`src/rtl/mem_access_pkg.sv`:
```
// Shared definitions for the data-memory initiator and the data memory itself.
package mem_access_pkg;

  localparam int unsigned DefAddrW    = 16;
  localparam int unsigned DefDataW    = 16;
  localparam int unsigned DefMemDepth = 128;

  typedef enum logic [1:0] {
    StIdle,
    StIssue,
    StWait,
    StResp
  } state_e;

endpackage

```
`src/rtl/mem_access_unit.sv`:
```
// Single-outstanding load/store initiator for the 16-bit data-memory port.
// Requests are latched in IDLE, the memory strobes fire for exactly one cycle
// in ISSUE, load data is captured in WAIT, and the response is held in RESP
// until it is consumed.
module mem_access_unit
  import mem_access_pkg::*;
#(
  parameter int unsigned ADDR_W    = DefAddrW,
  parameter int unsigned DATA_W    = DefDataW,
  parameter int unsigned MEM_DEPTH = DefMemDepth
) (
  input  logic              clk,
  input  logic              rst_n,
  input  logic              req_valid,
  output logic              req_ready,
  input  logic              req_write,
  input  logic [ADDR_W-1:0] req_addr,
  input  logic [DATA_W-1:0] req_wdata,
  output logic              rsp_valid,
  input  logic              rsp_ready,
  output logic [DATA_W-1:0] rsp_rdata,
  output logic              rsp_err,
  output logic [ADDR_W-1:0] mem_addr,
  output logic [DATA_W-1:0] mem_wdata,
  output logic              mem_write,
  output logic              mem_read,
  input  logic [DATA_W-1:0] mem_rdata
);

  state_e            state_q, state_d;
  logic              write_q, write_d;
  logic [ADDR_W-1:0] addr_q, addr_d;
  logic [DATA_W-1:0] wdata_q, wdata_d;
  logic [DATA_W-1:0] rdata_q, rdata_d;
  logic              err_q, err_d;
  logic              in_range;

  // Widen both sides so the compare stays unsigned and never truncates MEM_DEPTH.
  assign in_range = 64'(req_addr) < 64'(MEM_DEPTH);

  // Next-state and response/latch updates.
  always_comb begin
    state_d = state_q;
    write_d = write_q;
    addr_d  = addr_q;
    wdata_d = wdata_q;
    rdata_d = rdata_q;
    err_d   = err_q;
    unique case (state_q)
      StIdle: begin
        if (req_valid) begin
          if (in_range) begin
            // Only in-range requests reach the memory port, so mem_addr/mem_wdata
            // keep their last issued value across an error response.
            write_d = req_write;
            addr_d  = req_addr;
            wdata_d = req_wdata;
            state_d = StIssue;
          end else begin
            rdata_d = '0;
            err_d   = 1'b1;
            state_d = StResp;
          end
        end
      end
      StIssue: begin
        if (write_q) begin
          rdata_d = '0;
          err_d   = 1'b0;
          state_d = StResp;
        end else begin
          state_d = StWait;
        end
      end
      StWait: begin
        rdata_d = mem_rdata;
        err_d   = 1'b0;
        state_d = StResp;
      end
      StResp: begin
        if (rsp_ready) begin
          state_d = StIdle;
        end
      end
      default: state_d = StIdle;
    endcase
  end

  // State and datapath registers with asynchronous active-low reset.
  always_ff @(posedge clk or negedge rst_n) begin
    if (!rst_n) begin
      state_q <= StIdle;
      write_q <= 1'b0;
      addr_q  <= '0;
      wdata_q <= '0;
      rdata_q <= '0;
      err_q   <= 1'b0;
    end else begin
      state_q <= state_d;
      write_q <= write_d;
      addr_q  <= addr_d;
      wdata_q <= wdata_d;
      rdata_q <= rdata_d;
      err_q   <= err_d;
    end
  end

  // Strobes decode straight from flops so they are glitch-free and mutually exclusive.
  assign req_ready = (state_q == StIdle);
  assign rsp_valid = (state_q == StResp);
  assign mem_write = (state_q == StIssue) && write_q;
  assign mem_read  = (state_q == StIssue) && !write_q;
  assign mem_addr  = addr_q;
  assign mem_wdata = wdata_q;
  assign rsp_rdata = rdata_q;
  assign rsp_err   = err_q;

endmodule

```
`config.mk`:
```
export PLATFORM = asap7
export DESIGN_NAME = mem_access_unit
export DESIGN_NICKNAME = d
export VERILOG_FILES = /design/src/rtl/mem_access_pkg.sv /design/src/rtl/mem_access_unit.sv
export SDC_FILE = /design/constraint.sdc
export NUM_CORES = 1
export LEC_CHECK = 0
export BUFFER_PORTS_ARGS = -buffer_cell BUFx2_ASAP7_75t_R
export CORE_MARGIN = 1.2
export CORE_UTILIZATION = 47
export CORNER = WC
export DETAILED_ROUTE_END_ITERATION = 8
export PLACE_DENSITY_LB_ADDON = 0.1
export SLEW_MARGIN = 20
export SYNTH_ARGS = -nofsm -noshare
export SYNTH_HDL_FRONTEND = slang
export SYNTH_SLANG_ARGS = --single-unit
```
`constraint.sdc`:
```
# times in ps, capacitances in fF
create_clock -name clk -period 520 [get_ports clk]
set_input_delay 104 -clock clk [delete_from_list [all_inputs] [get_ports clk]]
set_output_delay 104 -clock clk [all_outputs]
set_load 2 [all_outputs]
```
`asap7_excerpts/config.mk`:
```
# Excerpt of asap7/config.mk
# The design's config.mk overrides what is set with ?=.
export DONT_USE_CELLS          = *x1p*_ASAP7* *xp*_ASAP7*
export DONT_USE_CELLS          += SDF* ICG*
export IO_PLACER_H             ?= M4
export IO_PLACER_V             ?= M5
export MIN_ROUTING_LAYER       ?= M2
export MIN_CLK_ROUTING_LAYER   ?= M4
export MAX_ROUTING_LAYER       ?= M7
```
`asap7_excerpts/tech.lef`:
```
# Excerpt of asap7/lef/asap7_tech_1x_201209.lef
LAYER M1
  TYPE ROUTING ;
  DIRECTION VERTICAL ;
  PITCH 0.036 ;
  WIDTH 0.018 ;
END M1
LAYER M2
  TYPE ROUTING ;
  DIRECTION HORIZONTAL ;
  WIDTH 0.018 ;
  PITCH 0.045 0.036 ;
END M2
LAYER M3
  TYPE ROUTING ;
  DIRECTION VERTICAL ;
  PITCH 0.036 ;
  WIDTH 0.018 ;
END M3
LAYER M4
  TYPE ROUTING ;
  DIRECTION HORIZONTAL ;
  PITCH 0.048 ;
  WIDTH 0.024 ;
END M4
LAYER M5
  TYPE ROUTING ;
  DIRECTION VERTICAL ;
  PITCH 0.048 ;
  WIDTH 0.024 ;
END M5
LAYER M6
  TYPE ROUTING ;
  DIRECTION HORIZONTAL ;
  PITCH 0.064 ;
  WIDTH 0.032 ;
END M6
LAYER M7
  TYPE ROUTING ;
  DIRECTION VERTICAL ;
  PITCH 0.064 ;
  WIDTH 0.032 ;
  TYPE ROUTING ;
  DIRECTION VERTICAL ;
END M7
# Excerpt of asap7/lef/asap7sc7p5t_28_R_1x_220121a.lef
SITE asap7sc7p5t
  CLASS CORE ;
  SIZE 0.054 BY 0.270 ;
END asap7sc7p5t
```
`asap7_excerpts/setRC.tcl`:
```
# Excerpt of asap7/setRC.tcl
# Resistance in kohm and capacitance in fF, per um of wire. Final timing uses extracted values instead.
set_layer_rc -layer M2 -resistance 4.62311E-02 -capacitance 1.84542E-01
set_layer_rc -layer M3 -resistance 3.63251E-02 -capacitance 1.53955E-01
set_layer_rc -layer M4 -resistance 2.03083E-02 -capacitance 1.89434E-01
set_layer_rc -layer M5 -resistance 1.93005E-02 -capacitance 1.71593E-01
set_layer_rc -layer M6 -resistance 1.18619E-02 -capacitance 1.76146E-01
set_layer_rc -layer M7 -resistance 1.25311E-02 -capacitance 1.47030E-01
set_wire_rc -signal -resistance 3.23151E-02 -capacitance 1.73323E-01
set_wire_rc -clock -resistance 5.13971E-02 -capacitance 1.44549E-01
```
`asap7_excerpts/cells.lib`:
```
/* Excerpt of the cell library that the flow read, with its values unchanged. Cells: for some kinds
   of gate, the type with the most total area after synthesis of run 1. Some cells of the worst
   setup path after synthesis of run 1 are included. Some of that path's arcs have their delay
   table, with only the index points near the path's slews and loads. Where several tables fit an
   arc's edges, the slowest sets its delay; tables that set no delay on this path are left out.
   Units and nominal conditions, the same in each file, are given once. Other cells, attributes and
   tables are omitted. */
/* asap7/lib/NLDM/asap7sc7p5t_AO_RVT_SS_nldm_211120.lib.gz */
library (asap7sc7p5t_AO_RVT_SS_nldm_211120) {
  delay_model : table_lookup;
  capacitive_load_unit (1,ff);
  leakage_power_unit : "1pW";
  time_unit : "1ps";
  voltage_unit : "1V";
  input_threshold_pct_fall : 50;
  input_threshold_pct_rise : 50;
  nom_temperature : 100;
  nom_voltage : 0.63;
  output_threshold_pct_fall : 50;
  output_threshold_pct_rise : 50;
  slew_lower_threshold_pct_fall : 10;
  slew_lower_threshold_pct_rise : 10;
  slew_upper_threshold_pct_fall : 90;
  slew_upper_threshold_pct_rise : 90;
  operating_conditions (PVT_0P63V_100C) {
    process : 1;
    temperature : 100;
    voltage : 0.63;
  }
  lu_table_template (delay_template_7x7_x1) {
    variable_1 : input_net_transition;
    variable_2 : total_output_net_capacitance;
  }
  cell (AO21x1_ASAP7_75t_R) {
    area : 0.08748;
    leakage_power () {
      value : 1595.57;
    }
    pin (Y) {
      direction : output;
      function : "(A1 * A2) + (B)";
    }
    pin (A1) {
      direction : input;
      capacitance : 0.514506;
    }
    pin (A2) {
      direction : input;
      capacitance : 0.528252;
    }
    pin (B) {
      direction : input;
      capacitance : 0.529141;
    }
  }
  cell (AO32x1_ASAP7_75t_R) {
    area : 0.11664;
    pin (Y) {
      direction : output;
      function : "(A1 * A2 * A3) + (B1 * B2)";
      timing () {
        related_pin : "B1";
        timing_sense : positive_unate;
        timing_type : combinational;
        when : "(A1 * A2 * !A3 * B2)";
        cell_rise (delay_template_7x7_x1) {
          index_1 ("5, 10, 20, 40");
          index_2 ("0.72, 1.44, 2.88");
          values ( \
            "32.9091, 39.0274, 49.4927", \
            "34.4663, 40.7022, 51.1411", \
            "37.7144, 43.8297, 54.2877", \
            "44.1145, 50.2219, 60.68" \
          );
        }
      }
    }
    pin (A1) {
      direction : input;
      capacitance : 0.466978;
    }
    pin (A2) {
      direction : input;
      capacitance : 0.382854;
    }
    pin (A3) {
      direction : input;
      capacitance : 0.431154;
    }
    pin (B1) {
      direction : input;
      capacitance : 0.415392;
    }
    pin (B2) {
      direction : input;
      capacitance : 0.373094;
    }
  }
}
/* asap7/lib/NLDM/asap7sc7p5t_INVBUF_RVT_SS_nldm_220122.lib.gz */
library (asap7sc7p5t_INVBUF_RVT_SS_nldm_211120) {
  lu_table_template (delay_template_7x7_x1) {
    variable_1 : input_net_transition;
    variable_2 : total_output_net_capacitance;
  }
  cell (BUFx2_ASAP7_75t_R) {
    area : 0.0729;
    leakage_power () {
      value : 1885.9;
    }
    pin (Y) {
      direction : output;
      function : "A";
      timing () {
        related_pin : "A";
        timing_sense : positive_unate;
        timing_type : combinational;
        cell_rise (delay_template_7x7_x1) {
          index_1 ("10, 20, 40");
          index_2 ("1.44, 2.88");
          values ( \
            "26.3042, 31.6256", \
            "29.897, 35.1704", \
            "36.702, 41.9959" \
          );
        }
      }
    }
    pin (A) {
      direction : input;
      capacitance : 0.5065;
    }
  }
  cell (BUFx6f_ASAP7_75t_R) {
    area : 0.1458;
    pin (Y) {
      direction : output;
      function : "A";
      timing () {
        related_pin : "A";
        timing_sense : positive_unate;
        timing_type : combinational;
        cell_rise (delay_template_7x7_x1) {
          index_1 ("40, 80");
          index_2 ("2.88, 5.76, 11.52");
          values ( \
            "32.6793, 36.4116, 43.1712", \
            "41.9632, 45.89, 52.7456" \
          );
        }
      }
    }
    pin (A) {
      direction : input;
      capacitance : 1.11924;
    }
  }
  cell (INVx1_ASAP7_75t_R) {
    area : 0.04374;
    leakage_power () {
      value : 707.158;
    }
    pin (Y) {
      direction : output;
      function : "!A";
    }
    pin (A) {
      direction : input;
      capacitance : 0.578766;
    }
  }
}
/* asap7/lib/NLDM/asap7sc7p5t_SEQ_RVT_SS_nldm_220123.lib */
library (asap7sc7p5t_SEQ_RVT_SS_nldm_220123) {
  cell (DFFASRHQNx1_ASAP7_75t_R) {
    area : 0.37908;
    leakage_power () {
      value : 4004.39;
    }
    pin (QN) {
      direction : output;
      function : "IQN";
    }
    pin (CLK) {
      direction : input;
      capacitance : 0.433982;
    }
    pin (D) {
      direction : input;
      capacitance : 0.527811;
    }
    pin (RESETN) {
      direction : input;
      capacitance : 0.704025;
    }
    pin (SETN) {
      direction : input;
      capacitance : 1.02641;
    }
    ff (IQN,IQNN) {
      clear : "!SETN";
      clocked_on : "CLK";
      next_state : "!D";
      preset : "!RESETN";
    }
  }
}
/* asap7/lib/NLDM/asap7sc7p5t_SIMPLE_RVT_SS_nldm_211120.lib.gz */
library (asap7sc7p5t_SIMPLE_RVT_SS_nldm_211120) {
  lu_table_template (delay_template_7x7_x1) {
    variable_1 : input_net_transition;
    variable_2 : total_output_net_capacitance;
  }
  cell (AND2x2_ASAP7_75t_R) {
    area : 0.08748;
    leakage_power () {
      value : 2258.46;
    }
    pin (Y) {
      direction : output;
      function : "(A * B)";
    }
    pin (A) {
      direction : input;
      capacitance : 0.447496;
    }
    pin (B) {
      direction : input;
      capacitance : 0.490388;
    }
  }
  cell (NAND3x2_ASAP7_75t_R) {
    area : 0.2916;
    pin (Y) {
      direction : output;
      function : "(!A) + (!B) + (!C)";
      timing () {
        related_pin : "A";
        timing_sense : negative_unate;
        timing_type : combinational;
        cell_rise (delay_template_7x7_x1) {
          index_1 ("20, 40, 80, 160");
          index_2 ("2.88, 5.76");
          values ( \
            "24.8414, 34.5665", \
            "31.8932, 41.5357", \
            "42.4846, 55.3543", \
            "57.3327, 75.1192" \
          );
        }
      }
    }
    pin (A) {
      direction : input;
      capacitance : 2.46724;
    }
    pin (B) {
      direction : input;
      capacitance : 2.40927;
    }
    pin (C) {
      direction : input;
      capacitance : 2.20627;
    }
  }
  cell (OR4x1_ASAP7_75t_R) {
    area : 0.10206;
    pin (Y) {
      direction : output;
      function : "(A) + (B) + (C) + (D)";
      timing () {
        related_pin : "D";
        timing_sense : positive_unate;
        timing_type : combinational;
        cell_fall (delay_template_7x7_x1) {
          index_1 ("5, 10");
          index_2 ("0.72, 1.44");
          values ( \
            "56.8821, 63.1783", \
            "57.9101, 64.2198" \
          );
        }
      }
    }
    pin (A) {
      direction : input;
      capacitance : 0.553988;
    }
    pin (B) {
      direction : input;
      capacitance : 0.50988;
    }
    pin (C) {
      direction : input;
      capacitance : 0.505853;
    }
    pin (D) {
      direction : input;
      capacitance : 0.524946;
    }
  }
  cell (OR4x2_ASAP7_75t_R) {
    area : 0.11664;
    pin (Y) {
      direction : output;
      function : "(A) + (B) + (C) + (D)";
      timing () {
        related_pin : "B";
        timing_sense : positive_unate;
        timing_type : combinational;
        cell_fall (delay_template_7x7_x1) {
          index_1 ("10, 20, 40, 80");
          index_2 ("2.88, 5.76");
          values ( \
            "75.5472, 86.959", \
            "77.3564, 88.7897", \
            "81.2867, 92.6951", \
            "89.7915, 101.132" \
          );
        }
      }
    }
    pin (A) {
      direction : input;
      capacitance : 0.552405;
    }
    pin (B) {
      direction : input;
      capacitance : 0.507768;
    }
    pin (C) {
      direction : input;
      capacitance : 0.505396;
    }
    pin (D) {
      direction : input;
      capacitance : 0.523285;
    }
  }
}
```
== The excerpt's cells in the synthesized netlist of run 1 ==
{| class="wikitable"
|+ Instances and area
! library cell !! number !! area (µm²)
|-
| DFFASRHQNx1 || 52 || 19.712
|-
| AND2x2 || 34 || 2.974
|-
| INVx1 || 55 || 2.406
|-
| AO21x1 || 27 || 2.362
|-
| AO32x1 || 17 || 1.983
|-
| BUFx2 || 19 || 1.385
|-
| NAND3x2 || 1 || 0.292
|-
| BUFx6f || 1 || 0.146
|-
| OR4x2 || 1 || 0.117
|-
| OR4x1 || 1 || 0.102
|-
| other types (8) || 17 || 1.487
|-
| all cells || 225 || 32.965
|}

== Cell delays on the worst setup path before layout of run 1 ==
Ideal clock, no wire load.

* Kind: input to register
* Input arrival: 104.0 ps

{| class="wikitable"
|+ Arc by arc
! library cell !! arc !! edges !! input slew (ps) !! fanout !! load (fF) !! cell delay (ps) !! arrival at the output (ps)
|-
| OR4x1 || D->Y || fall->fall || 0.0 || 2 || 0.94 || 57.8 || 161.8
|-
| OR4x2 || B->Y || fall->fall || 24.7 || 4 || 4.36 || 84.1 || 245.9
|-
| NAND3x2 || A->Y || fall->rise || 43.6 || 8 || 4.03 || 36.8 || 282.7
|-
| BUFx6f || A->Y || rise->rise || 52.2 || 10 || 4.15 || 37.2 || 319.9
|-
| AO32x1 || B1->Y || rise->rise || 17.6 || 1 || 0.51 || 35.1 || 355.0
|-
| BUFx2 || A->Y || rise->rise || 19.1 || 1 || 0.53 || 26.2 || 381.3
|}

* Arrival: 381.3 ps
* Required time: 486.7 ps
* Path slack: 105.5 ps

==> results of run 1 <==
-- flip-flops by register name (all words and copies together) (netlist names) --
name / cells
mem_wdata: 16
mem_addr: 16
rsp_err: 1
rsp_rdata: 16
state_q: 2
write_q: 1
-- cells in the mapped netlist, drive strengths merged --
library cell	instances
AND2	34
AND3	2
AO21	27
AO32	17
BUF	26
DFFASRHQN	52
INV	55
NAND2	2
NAND3	1
NOR2	2
OR2	2
OR3	1
OR4	2
OR5	1
TIEHI	1
-- logic make-up (layout without fill, tap and decap cells) --
logic type	Yosys count	after routing	share of synthesized area, %
flops	52	52	59.80
other cells	1	52	0.1327
compound gates	44	44	13.18
simple gates	47	47	13.36
buf+inv	81	171	13.53
-- cells in the final DEF (no fill, tap or decap), drive strengths merged --
master	Yosys	layout
OR5	1	1
INV	55	55
DFFASRHQN	52	52
OR3	1	1
OR2	2	2
TIEHI	1	52
NAND2	2	2
AO21	27	27
OR4	2	2
NOR2	2	2
NAND3	1	1
AND2	34	34
BUF	26	116
AO32	17	17
AND3	2	2
-- power by group through the flow --
stage	clock network [W]	registers, W	logic (W)
2_1_floorplan	0	0.0000941	0.0000796
3_3_place_gp	0	0.0000946	0.0000884
3_5_place_dp	0	0.0000949	0.0000893
4_1_cts	0.0000428	0.0000927	0.0000895
5_1_grt	0.0000449	0.0000932	0.0000936
6_report	0.0000415	0.0000925	0.0000884
-- routing by layer --
layer,vias to the layer above,part of all wire [%],global-route usage [%]
M1,909,-,-
M2,1188,33,14.55
M3,168,46,14.20
M4,65,12,3.636
M5,0,8.3,3.624
M6,0,0,0
M7,-,0,0
-- through the flow --
stage / std cells / cell area, sq um / hold slack [ps] / setup WS, ps
floorplan: 276 / 35.20 / 75.75 / 105.5
global placement: 419 / 42.85 / 99.06 / 57.59
detailed placement: 419 / 42.85 / 100.2 / 59.47
CTS: 426 / 43.49 / 35.33 / 43.49
global route: 426 / 43.49 / 31.26 / 28.95
finish: 426 / 43.49 / 37.01 / 45.34
-- cell type report --
class | instances | area [sq um]
Tap cell | 60 | 1.750
Inverter | 55 | 2.406
Multi-Input combinational cell | 91 | 8.748
Clock buffer | 7 | 0.6415
Timing Repair Buffer | 109 | 7.961
Sequential cell | 52 | 19.71
Fill cell | 410 | 23.87
Tie cell | 52 | 2.274
-- final timing paths --
kind                                      end         start  slack [ps]
worst min-delay path             rsp_rdata[4]         rst_n          37
worst min register to register   rsp_rdata[0]  rsp_rdata[0]          97
max in group asynchronous       mem_wdata[12]         rst_n         327
worst max register to register    mem_addr[0]    state_q[1]         105
worst max-delay path                mem_write    state_q[0]          45
min in group clk                 mem_wdata[4]  req_wdata[4]          39
==> flow_summary_export.csv, run 1 <==
group,metric,value,unit
placement,post-dp-hpwl,538,um
critical_path,crit_required,416,ps
placement,gp_congestion,0.5364,
yosys,synth.area.top_cells,"DFFASRHQNx1 60%, AND2x2 9.0%, INVx1 7.3%, AO21x1 7.2%, AO32x1 6.0%",
clocking,postCtsSetupBuffers,0,
critical_path,critPathTopFamily,"buffers and inverters",
pwr,power,0.0002225,W
layout,nets,419,
timing,worstMarginPinSlew,172.9,ps
pwr,power_frac_comb,39.8,%
yosys,synth_seq_cells,52,
critical_path,crit_chain,"BUFx2 > INVx1 > AND3x1 > BUFx2",
die,pin_count,106,
grt,first_global_vias,2295,
yosys,synth_area,32.97,sq um
pwr,max-vdd-ir-drop,1.603,mV
critical_path,critical_path_depth,4,
grt,grt_usage,7.300,%
route,drc,0,
clocking,root_buffer,"BUFx2",
placement,portBuffers,105,
route,firstDrtPassIters,2,
layout,drive_gt1_share,42.35,%
clocking,h-tree-depth,2,
critical_path,path_class,"register to output port",
critical_path,cp_slowest_cell,"DFFASRHQNx1",
timing,relSlewSlack,45.96,%
timing,rsz0062_at_grt,"false",
timing,period_share,91.28,%
route,dr_wl_m3,314,um
timing,setup_viol,0,
die,initial_core_util,48.94,%
outcome,status,"finished, final reports clean",
layout,fin_util,64.57,%
grt,grt_max_degree,34,
timing,max_freq,2107,MHz
grt,grt_pass1_wl,1064,um
critical_path,reg2reg_depth,5,
pwr,power_density,5115,mW/mm^2
clocking,cts_tree,"done",
pwr,seq_power_share,41.6,%
timing,finalHoldViolCount,0,
grt,grt.overflow.total,0,
yosys,avgSynthCellArea,0.1465,sq um
pwr,internal_power,0.0001412,W
timing,final.setup.tns,0,ps
clocking,cts_made_buffers,5,
yosys,syn_inst,225,
route,wl_m4,81,um
critical_path,cp.arrival,371,ps
die,chipWidth,10.77,um
route,ant_nets,0,
clocking,postCtsHoldBufs,0,
critical_path,slowest_delay,110,ps
yosys,synth_warnings,1,
yosys,synth_top_cell_by_area,"DFFASRHQNx1",
route,vias,2330,
clocking,clk_pin_slew,65,ps
pwr,p_clk_share,18.7,%
timing,clock_skew,9.158,ps
pwr,switchingPower,0.00008083,W
layout,diodes,0,
route,wire_per_inst,1.592,um
yosys,yosysUniqueCellTypes,18,
die,coreArea,67.36,sq um
yosys,yosys.area.top_type_share,59.80,%
critical_path,end_kind,"output port",
pwr,swShare,36.34,%
critical_path,cpMostUsedCell,"BUFx2",
die,num_rows,30,
critical_path,crit_buf_inv,3,
critical_path,cp_max_fo,19,
min_path,hold_path.class,"input port to async pin",
layout,area_growth_syn_to_layout,31.93,%
clocking,cts_buffer_depth,2,
die,dieArea,116.1,sq um
route,drt_iter0_markers,49,
route,routed_wl,678,um
clocking,cts.sinks,52,
pwr,leakage,460.9,nW
route,vias_per_cell,5.469,
die,die_height,10.77,um
yosys,seq_area_frac_synth,59.80,%
route,routedLengthm2,225,um
timing,slew_viol_final,0,
job,cap_violations,0,
critical_path,start_kind,"register",
clocking,clk_latency,83,ps
timing,min_period,474.7,ps
clocking,cts_resized,0,
Power figures use the tool's default switching activity.
==> run 2, diff against run 1 <==
--- a/config.mk
+++ b/config.mk
@@ -6,6 +6,7 @@
 export NUM_CORES = 1
 export LEC_CHECK = 0
 export BUFFER_PORTS_ARGS = -buffer_cell BUFx2_ASAP7_75t_R
+export CORE_ASPECT_RATIO = 0.75
 export CORE_MARGIN = 1.2
 export CORE_UTILIZATION = 47
 export CORNER = WC
==> flow_summary_export.csv, run 2 (synthesis results as in run 1) <==
group,metric,value,unit
outcome,status,"finished, final reports clean",
die,pin_count,106,
placement,gp_congestion,0.5212,
pwr,leakage,461.2,nW
min_path,hold_path.class,"input port to register",
pwr,p_clk_share,20.0,%
critical_path,cp.arrival,373,ps
timing,relSlewSlack,41.27,%
critical_path,regToRegStartpoint,"state_q[1]",
critical_path,reg2reg_slack,108,ps
die,initial_core_util,48.85,%
layout,nets,418,
critical_path,cpMostUsedCell,"BUFx2",
die,num_rows,26,
critical_path,reg2reg_depth,5,
min_path,worstHoldStart,"req_wdata[0]",
layout,final_common_cell,"BUFx2",
pwr,seq_power_share,40.9,%
layout,diodes,0,
route,drc,0,
clocking,clk_pin_slew,68,ps
placement,portBuffers,105,
layout,final_area,43.27,sq um
grt,first_global_vias,2264,
grt,grt_max_degree,34,
route,wire_per_inst,1.640,um
pwr,max-vdd-ir-drop,1.730,mV
timing,worstMarginPinSlew,187.9,ps
clocking,postCtsHoldBufs,0,
layout,area_growth_syn_to_layout,31.27,%
critical_path,end_kind,"output port",
critical_path,start_kind,"register",
timing,clock_skew,9.688,ps
timing,setup_viol,0,
layout,drive_gt1_share,42.19,%
job,cap_violations,0,
critical_path,critPathTopFamily,"buffers and inverters",
grt,grt_pass1_wl,1097,um
timing,period_share,91.78,%
critical_path,crit_chain,"BUFx2 > INVx1 > AND3x1 > BUFx2",
timing,min_period,477.2,ps
clocking,cts_tree,"done",
critical_path,cp_slowest_cell,"DFFASRHQNx1",
clocking,postCtsSetupBuffers,0,
critical_path,cp_max_fo,19,
timing,finalHoldViolCount,0,
timing,rsz0062_at_grt,"false",
pwr,power_frac_comb,39.1,%
grt,grt_usage,7.430,%
clocking,clk_latency,85,ps
critical_path,crit_required,416,ps
route,ant_nets,0,
critical_path,r2r-end,"mem_wdata[3]",
die,chipWidth,12.07,um
clocking,cts.sinks,52,
timing,slew_viol_final,0,
pwr,switchingPower,0.00008185,W
clocking,h-tree-depth,2,
clocking,cts_buffer_depth,2,
placement,place_area,42.56,sq um
critical_path,critical_path_depth,4,
die,coreArea,67.48,sq um
critical_path,slowest_delay,111,ps
critical_path,path_class,"register to output port",
placement,post-dp-hpwl,531.7,um
route,routed_wl,684,um
die,die_height,9.653,um
grt,grt.overflow.total,0,
clocking,cts_made_buffers,5,
pwr,swShare,36.25,%
route,drt_iter0_markers,73,
clocking,root_buffer,"BUFx2",
layout,most-common-layout-cells,"111 x BUFx2, 55 x INVx1, 52 x DFFASRHQNx1, 52 x TIEHIx1, 34 x AND2x2",
route,vias_per_cell,5.691,
pwr,internal_power,0.0001435,W
clocking,cts_resized,0,
min_path,min_path_cells,2,
route,vias,2373,
timing,max_freq,2095,MHz
die,dieArea,116.5,sq um
critical_path,crit_buf_inv,3,
timing,final.setup.tns,0,ps
min_path,whs_endpoint,"mem_wdata[0]",
route,firstDrtPassIters,3,
pwr,power_density,5219,mW/mm^2
## run 2: cell count changes in the layout (fill, tap and decap cells not counted)
cell,before,now
BUFx8,0,2
BUFx10,1,0
BUFx2,114,111
BUFx3,1,2
## run 2: final cells by class
class                   instances  area, sq um
inverters                      55        2.406
clock buffers                   7       0.7144
well taps                      52        1.516
fillers                       400        24.20
repair buffers                108        7.902
multi-input cells              91        8.748
flip-flops and latches         52        19.71
tie cells                      52        2.274
## run 2: metal layers
| metal | GRT usage (%) | routed length [um] |
|---|---|---|
| M2 | 16.06 | 253 |
| M3 | 12.72 | 287 |
| M4 | 4.108 | 82 |
| M5 | 4.018 | 61 |
| M6 | 0 | 0 |
| M7 | 0 | 0 |
## run 2: power by group through the flow
stage / registers, W / clock network [W] / logic, W
2_1_floorplan: 0.0000941 / 0 / 0.0000796
3_3_place_gp: 0.0000945 / 0 / 0.0000877
3_5_place_dp: 0.0000947 / 0 / 0.0000888
4_1_cts: 0.0000924 / 0.0000455 / 0.0000891
5_1_grt: 0.0000933 / 0.0000487 / 0.0000936
6_report: 0.0000924 / 0.0000452 / 0.0000883
## run 2: worst max path at each step
stage / startpoint / end / slack, ps
5_1_grt: state_q[0] / mem_read / 26
6_report: state_q[0] / mem_read / 43
4_1_cts: state_q[0] / mem_read / 40
3_5_place_dp: req_addr[14] / mem_wdata[3] / 63
3_3_place_gp: req_addr[14] / mem_wdata[12] / 65
2_1_floorplan: req_addr[14] / rsp_rdata[1] / 105
## run 2: metrics by stage
| stage | cells | worst slack [ps] | hold slack, ps | total power, W | util, % |
|---|---|---|---|---|---|
| after floorplan | 276 | 105.5 | 75.75 | 0.0001737 | - |
| after global placement | 410 | 64.84 | 99.05 | 0.0001822 | 63.07 |
| after detailed placement | 410 | 62.59 | 99.77 | 0.0001835 | 63.07 |
| after CTS | 417 | 39.65 | 32.72 | 0.0002270 | 64.13 |
| after global routing | 417 | 25.85 | 25.64 | 0.0002356 | 64.13 |
| final | 417 | 42.77 | 34.87 | 0.0002258 | 64.13 |
## run 2: worst reg2reg max path, stage delays in order (launching register included)
cell and delay [ps]:
DFFASRHQNx1 126, NAND2x1 34, OR4x2 87, NOR2x1 27
BUFx3 61, AO21x1 51
==> run 3, diff against run 2 <==
--- a/config.mk
+++ b/config.mk
@@ -5,10 +5,10 @@
 export SDC_FILE = /design/constraint.sdc
 export NUM_CORES = 1
 export LEC_CHECK = 0
-export BUFFER_PORTS_ARGS = -buffer_cell BUFx2_ASAP7_75t_R
+export BUFFER_PORTS_ARGS = -buffer_cell BUFx3_ASAP7_75t_R
 export CORE_ASPECT_RATIO = 0.75
 export CORE_MARGIN = 1.2
-export CORE_UTILIZATION = 47
+export CORE_UTILIZATION = 34
 export CORNER = WC
 export DETAILED_ROUTE_END_ITERATION = 8
 export PLACE_DENSITY_LB_ADDON = 0.1
==> flow_summary_export.csv, run 3 (synthesis results as in run 1) <==
group,metric,value,unit
outcome,status,"finished, final reports clean",
layout,final_common_cell,"BUFx3",
placement,gp_congestion,0.5100,
clocking,cts_tree,"done",
critical_path,end_kind,"output port",
clocking,cts.sinks,52,
die,chipWidth,13.77,um
placement,post-dp-hpwl,539.8,um
die,num_rows,31,
clocking,cts_resized,0,
layout,drive_gt1_share,42.51,%
die,dieArea,150.5,sq um
min_path,min_path_cells,2,
job,cap_violations,0,
route,ant_nets,0,
die,initial_core_util,34.90,%
timing,final.setup.tns,0,ps
min_path,hold_path.class,"input port to register",
placement,portBuffers,105,
pwr,leakage,537.8,nW
die,pin_count,106,
timing,slew_viol_final,0,
route,vias,2386,
timing,setup_viol,0,
critical_path,cp_max_fo,19,
pwr,max-vdd-ir-drop,1.792,mV
grt,grt_usage,5.921,%
timing,rsz0062_at_grt,"false",
grt,grt_max_degree,49,
timing,finalHoldViolCount,0,
placement,pre_cts_ws,60.32,ps
layout,most-common-layout-cells,"105 x BUFx3, 55 x INVx1, 52 x DFFASRHQNx1, 52 x TIEHIx1, 34 x AND2x2",
route,routed_wl,721,um
critical_path,crit_required,416,ps
timing,clock_skew,5.031,ps
layout,nets,419,
timing,worstMarginPinSlew,223.4,ps
clocking,cts_buffer_depth,2,
critical_path,path_class,"register to output port",
timing,max_freq,2141,MHz
layout,fin_util,47.91,%
critical_path,start_kind,"register",
route,wire_per_inst,1.681,um
layout,num-fill-cells,521,
clocking,postCtsHoldBufs,0,
clocking,root_buffer,"BUFx4",
clocking,h-tree-depth,2,
route,drt_iter0_markers,62,
layout,area_growth_syn_to_layout,37.29,%
critical_path,reg2reg_depth,4,
layout,diodes,0,
die,die_height,10.93,um
clocking,cts_made_buffers,5,
critical_path,cp.arrival,363,ps
timing,relSlewSlack,30.18,%
pwr,power_density,5273,mW/mm^2
route,firstDrtPassIters,3,
grt,grt.overflow.total,0,
timing,period_share,89.81,%
timing,min_period,467.0,ps
grt,grt_pass1_wl,1140,um
timing,setup_ws,53.00,ps
route,vias_per_cell,5.562,
clocking,clk_pin_slew,41,ps
clocking,clk_latency,84,ps
clocking,postCtsSetupBuffers,0,
grt,first_global_vias,2310,
die,coreArea,94.46,sq um
route,drc,0,
pwr,power,0.0002387,W
run 3: through the flow:
stage	hold WS [ps]	std cells	cell area, sq um
floorplan	75.75	276	35.20
global placement	99.79	421	44.43
detailed placement	100.0	421	44.43
CTS	38.24	429	45.26
global route	35.06	429	45.26
finish	41.97	429	45.26
run 3: power by group:
group | total, W | switching [W] | internal (W)
combinational | 0.0000970 | 0.0000500 | 0.0000466
clock | 0.0000491 | 0.0000274 | 0.0000216
sequential | 0.0000926 | 0.00000573 | 0.0000868
total | 0.000239 | 0.0000832 | 0.000155
run 3: final timing paths:
check	endpoint	start	slack [ps]
setup / recovery	mem_read	state_q[0]	53
hold / removal	mem_wdata[0]	req_wdata[0]	42
setup reg to reg	mem_wdata[15]	state_q[1]	110
hold reg to reg	rsp_rdata[4]	rsp_rdata[4]	99
max in group asynchronous	mem_addr[13]	rst_n	341
min in group asynchronous	rsp_rdata[9]	rst_n	52
run 3: critical path, stage by stage (launching register included):
cell and delay [ps]:
DFFASRHQNx1 104, BUFx2 70, INVx1 31, AND3x1 42, BUFx3 31
run 3: area by class of cell:
cell class,instances,area (sq um),area share [%]
clock buffer,8,0.8311,1.836
inverter,55,2.406,5.316
multi-input combinational,91,8.748,19.33
sequential,52,19.71,43.56
tap,62,1.808,3.995
tie,52,2.274,5.026
timing repair buffer,109,9.477,20.94
run 3: per-layer routing:
layer  global-route usage [%]  wire, um  vias up
M2                      12.54       273     1237
M3                      9.911       301      171
M4                      3.654        82       68
M7                          0         0        -
M6                          0         0        0
M5                      3.504        64        0
M1                          -         -      910
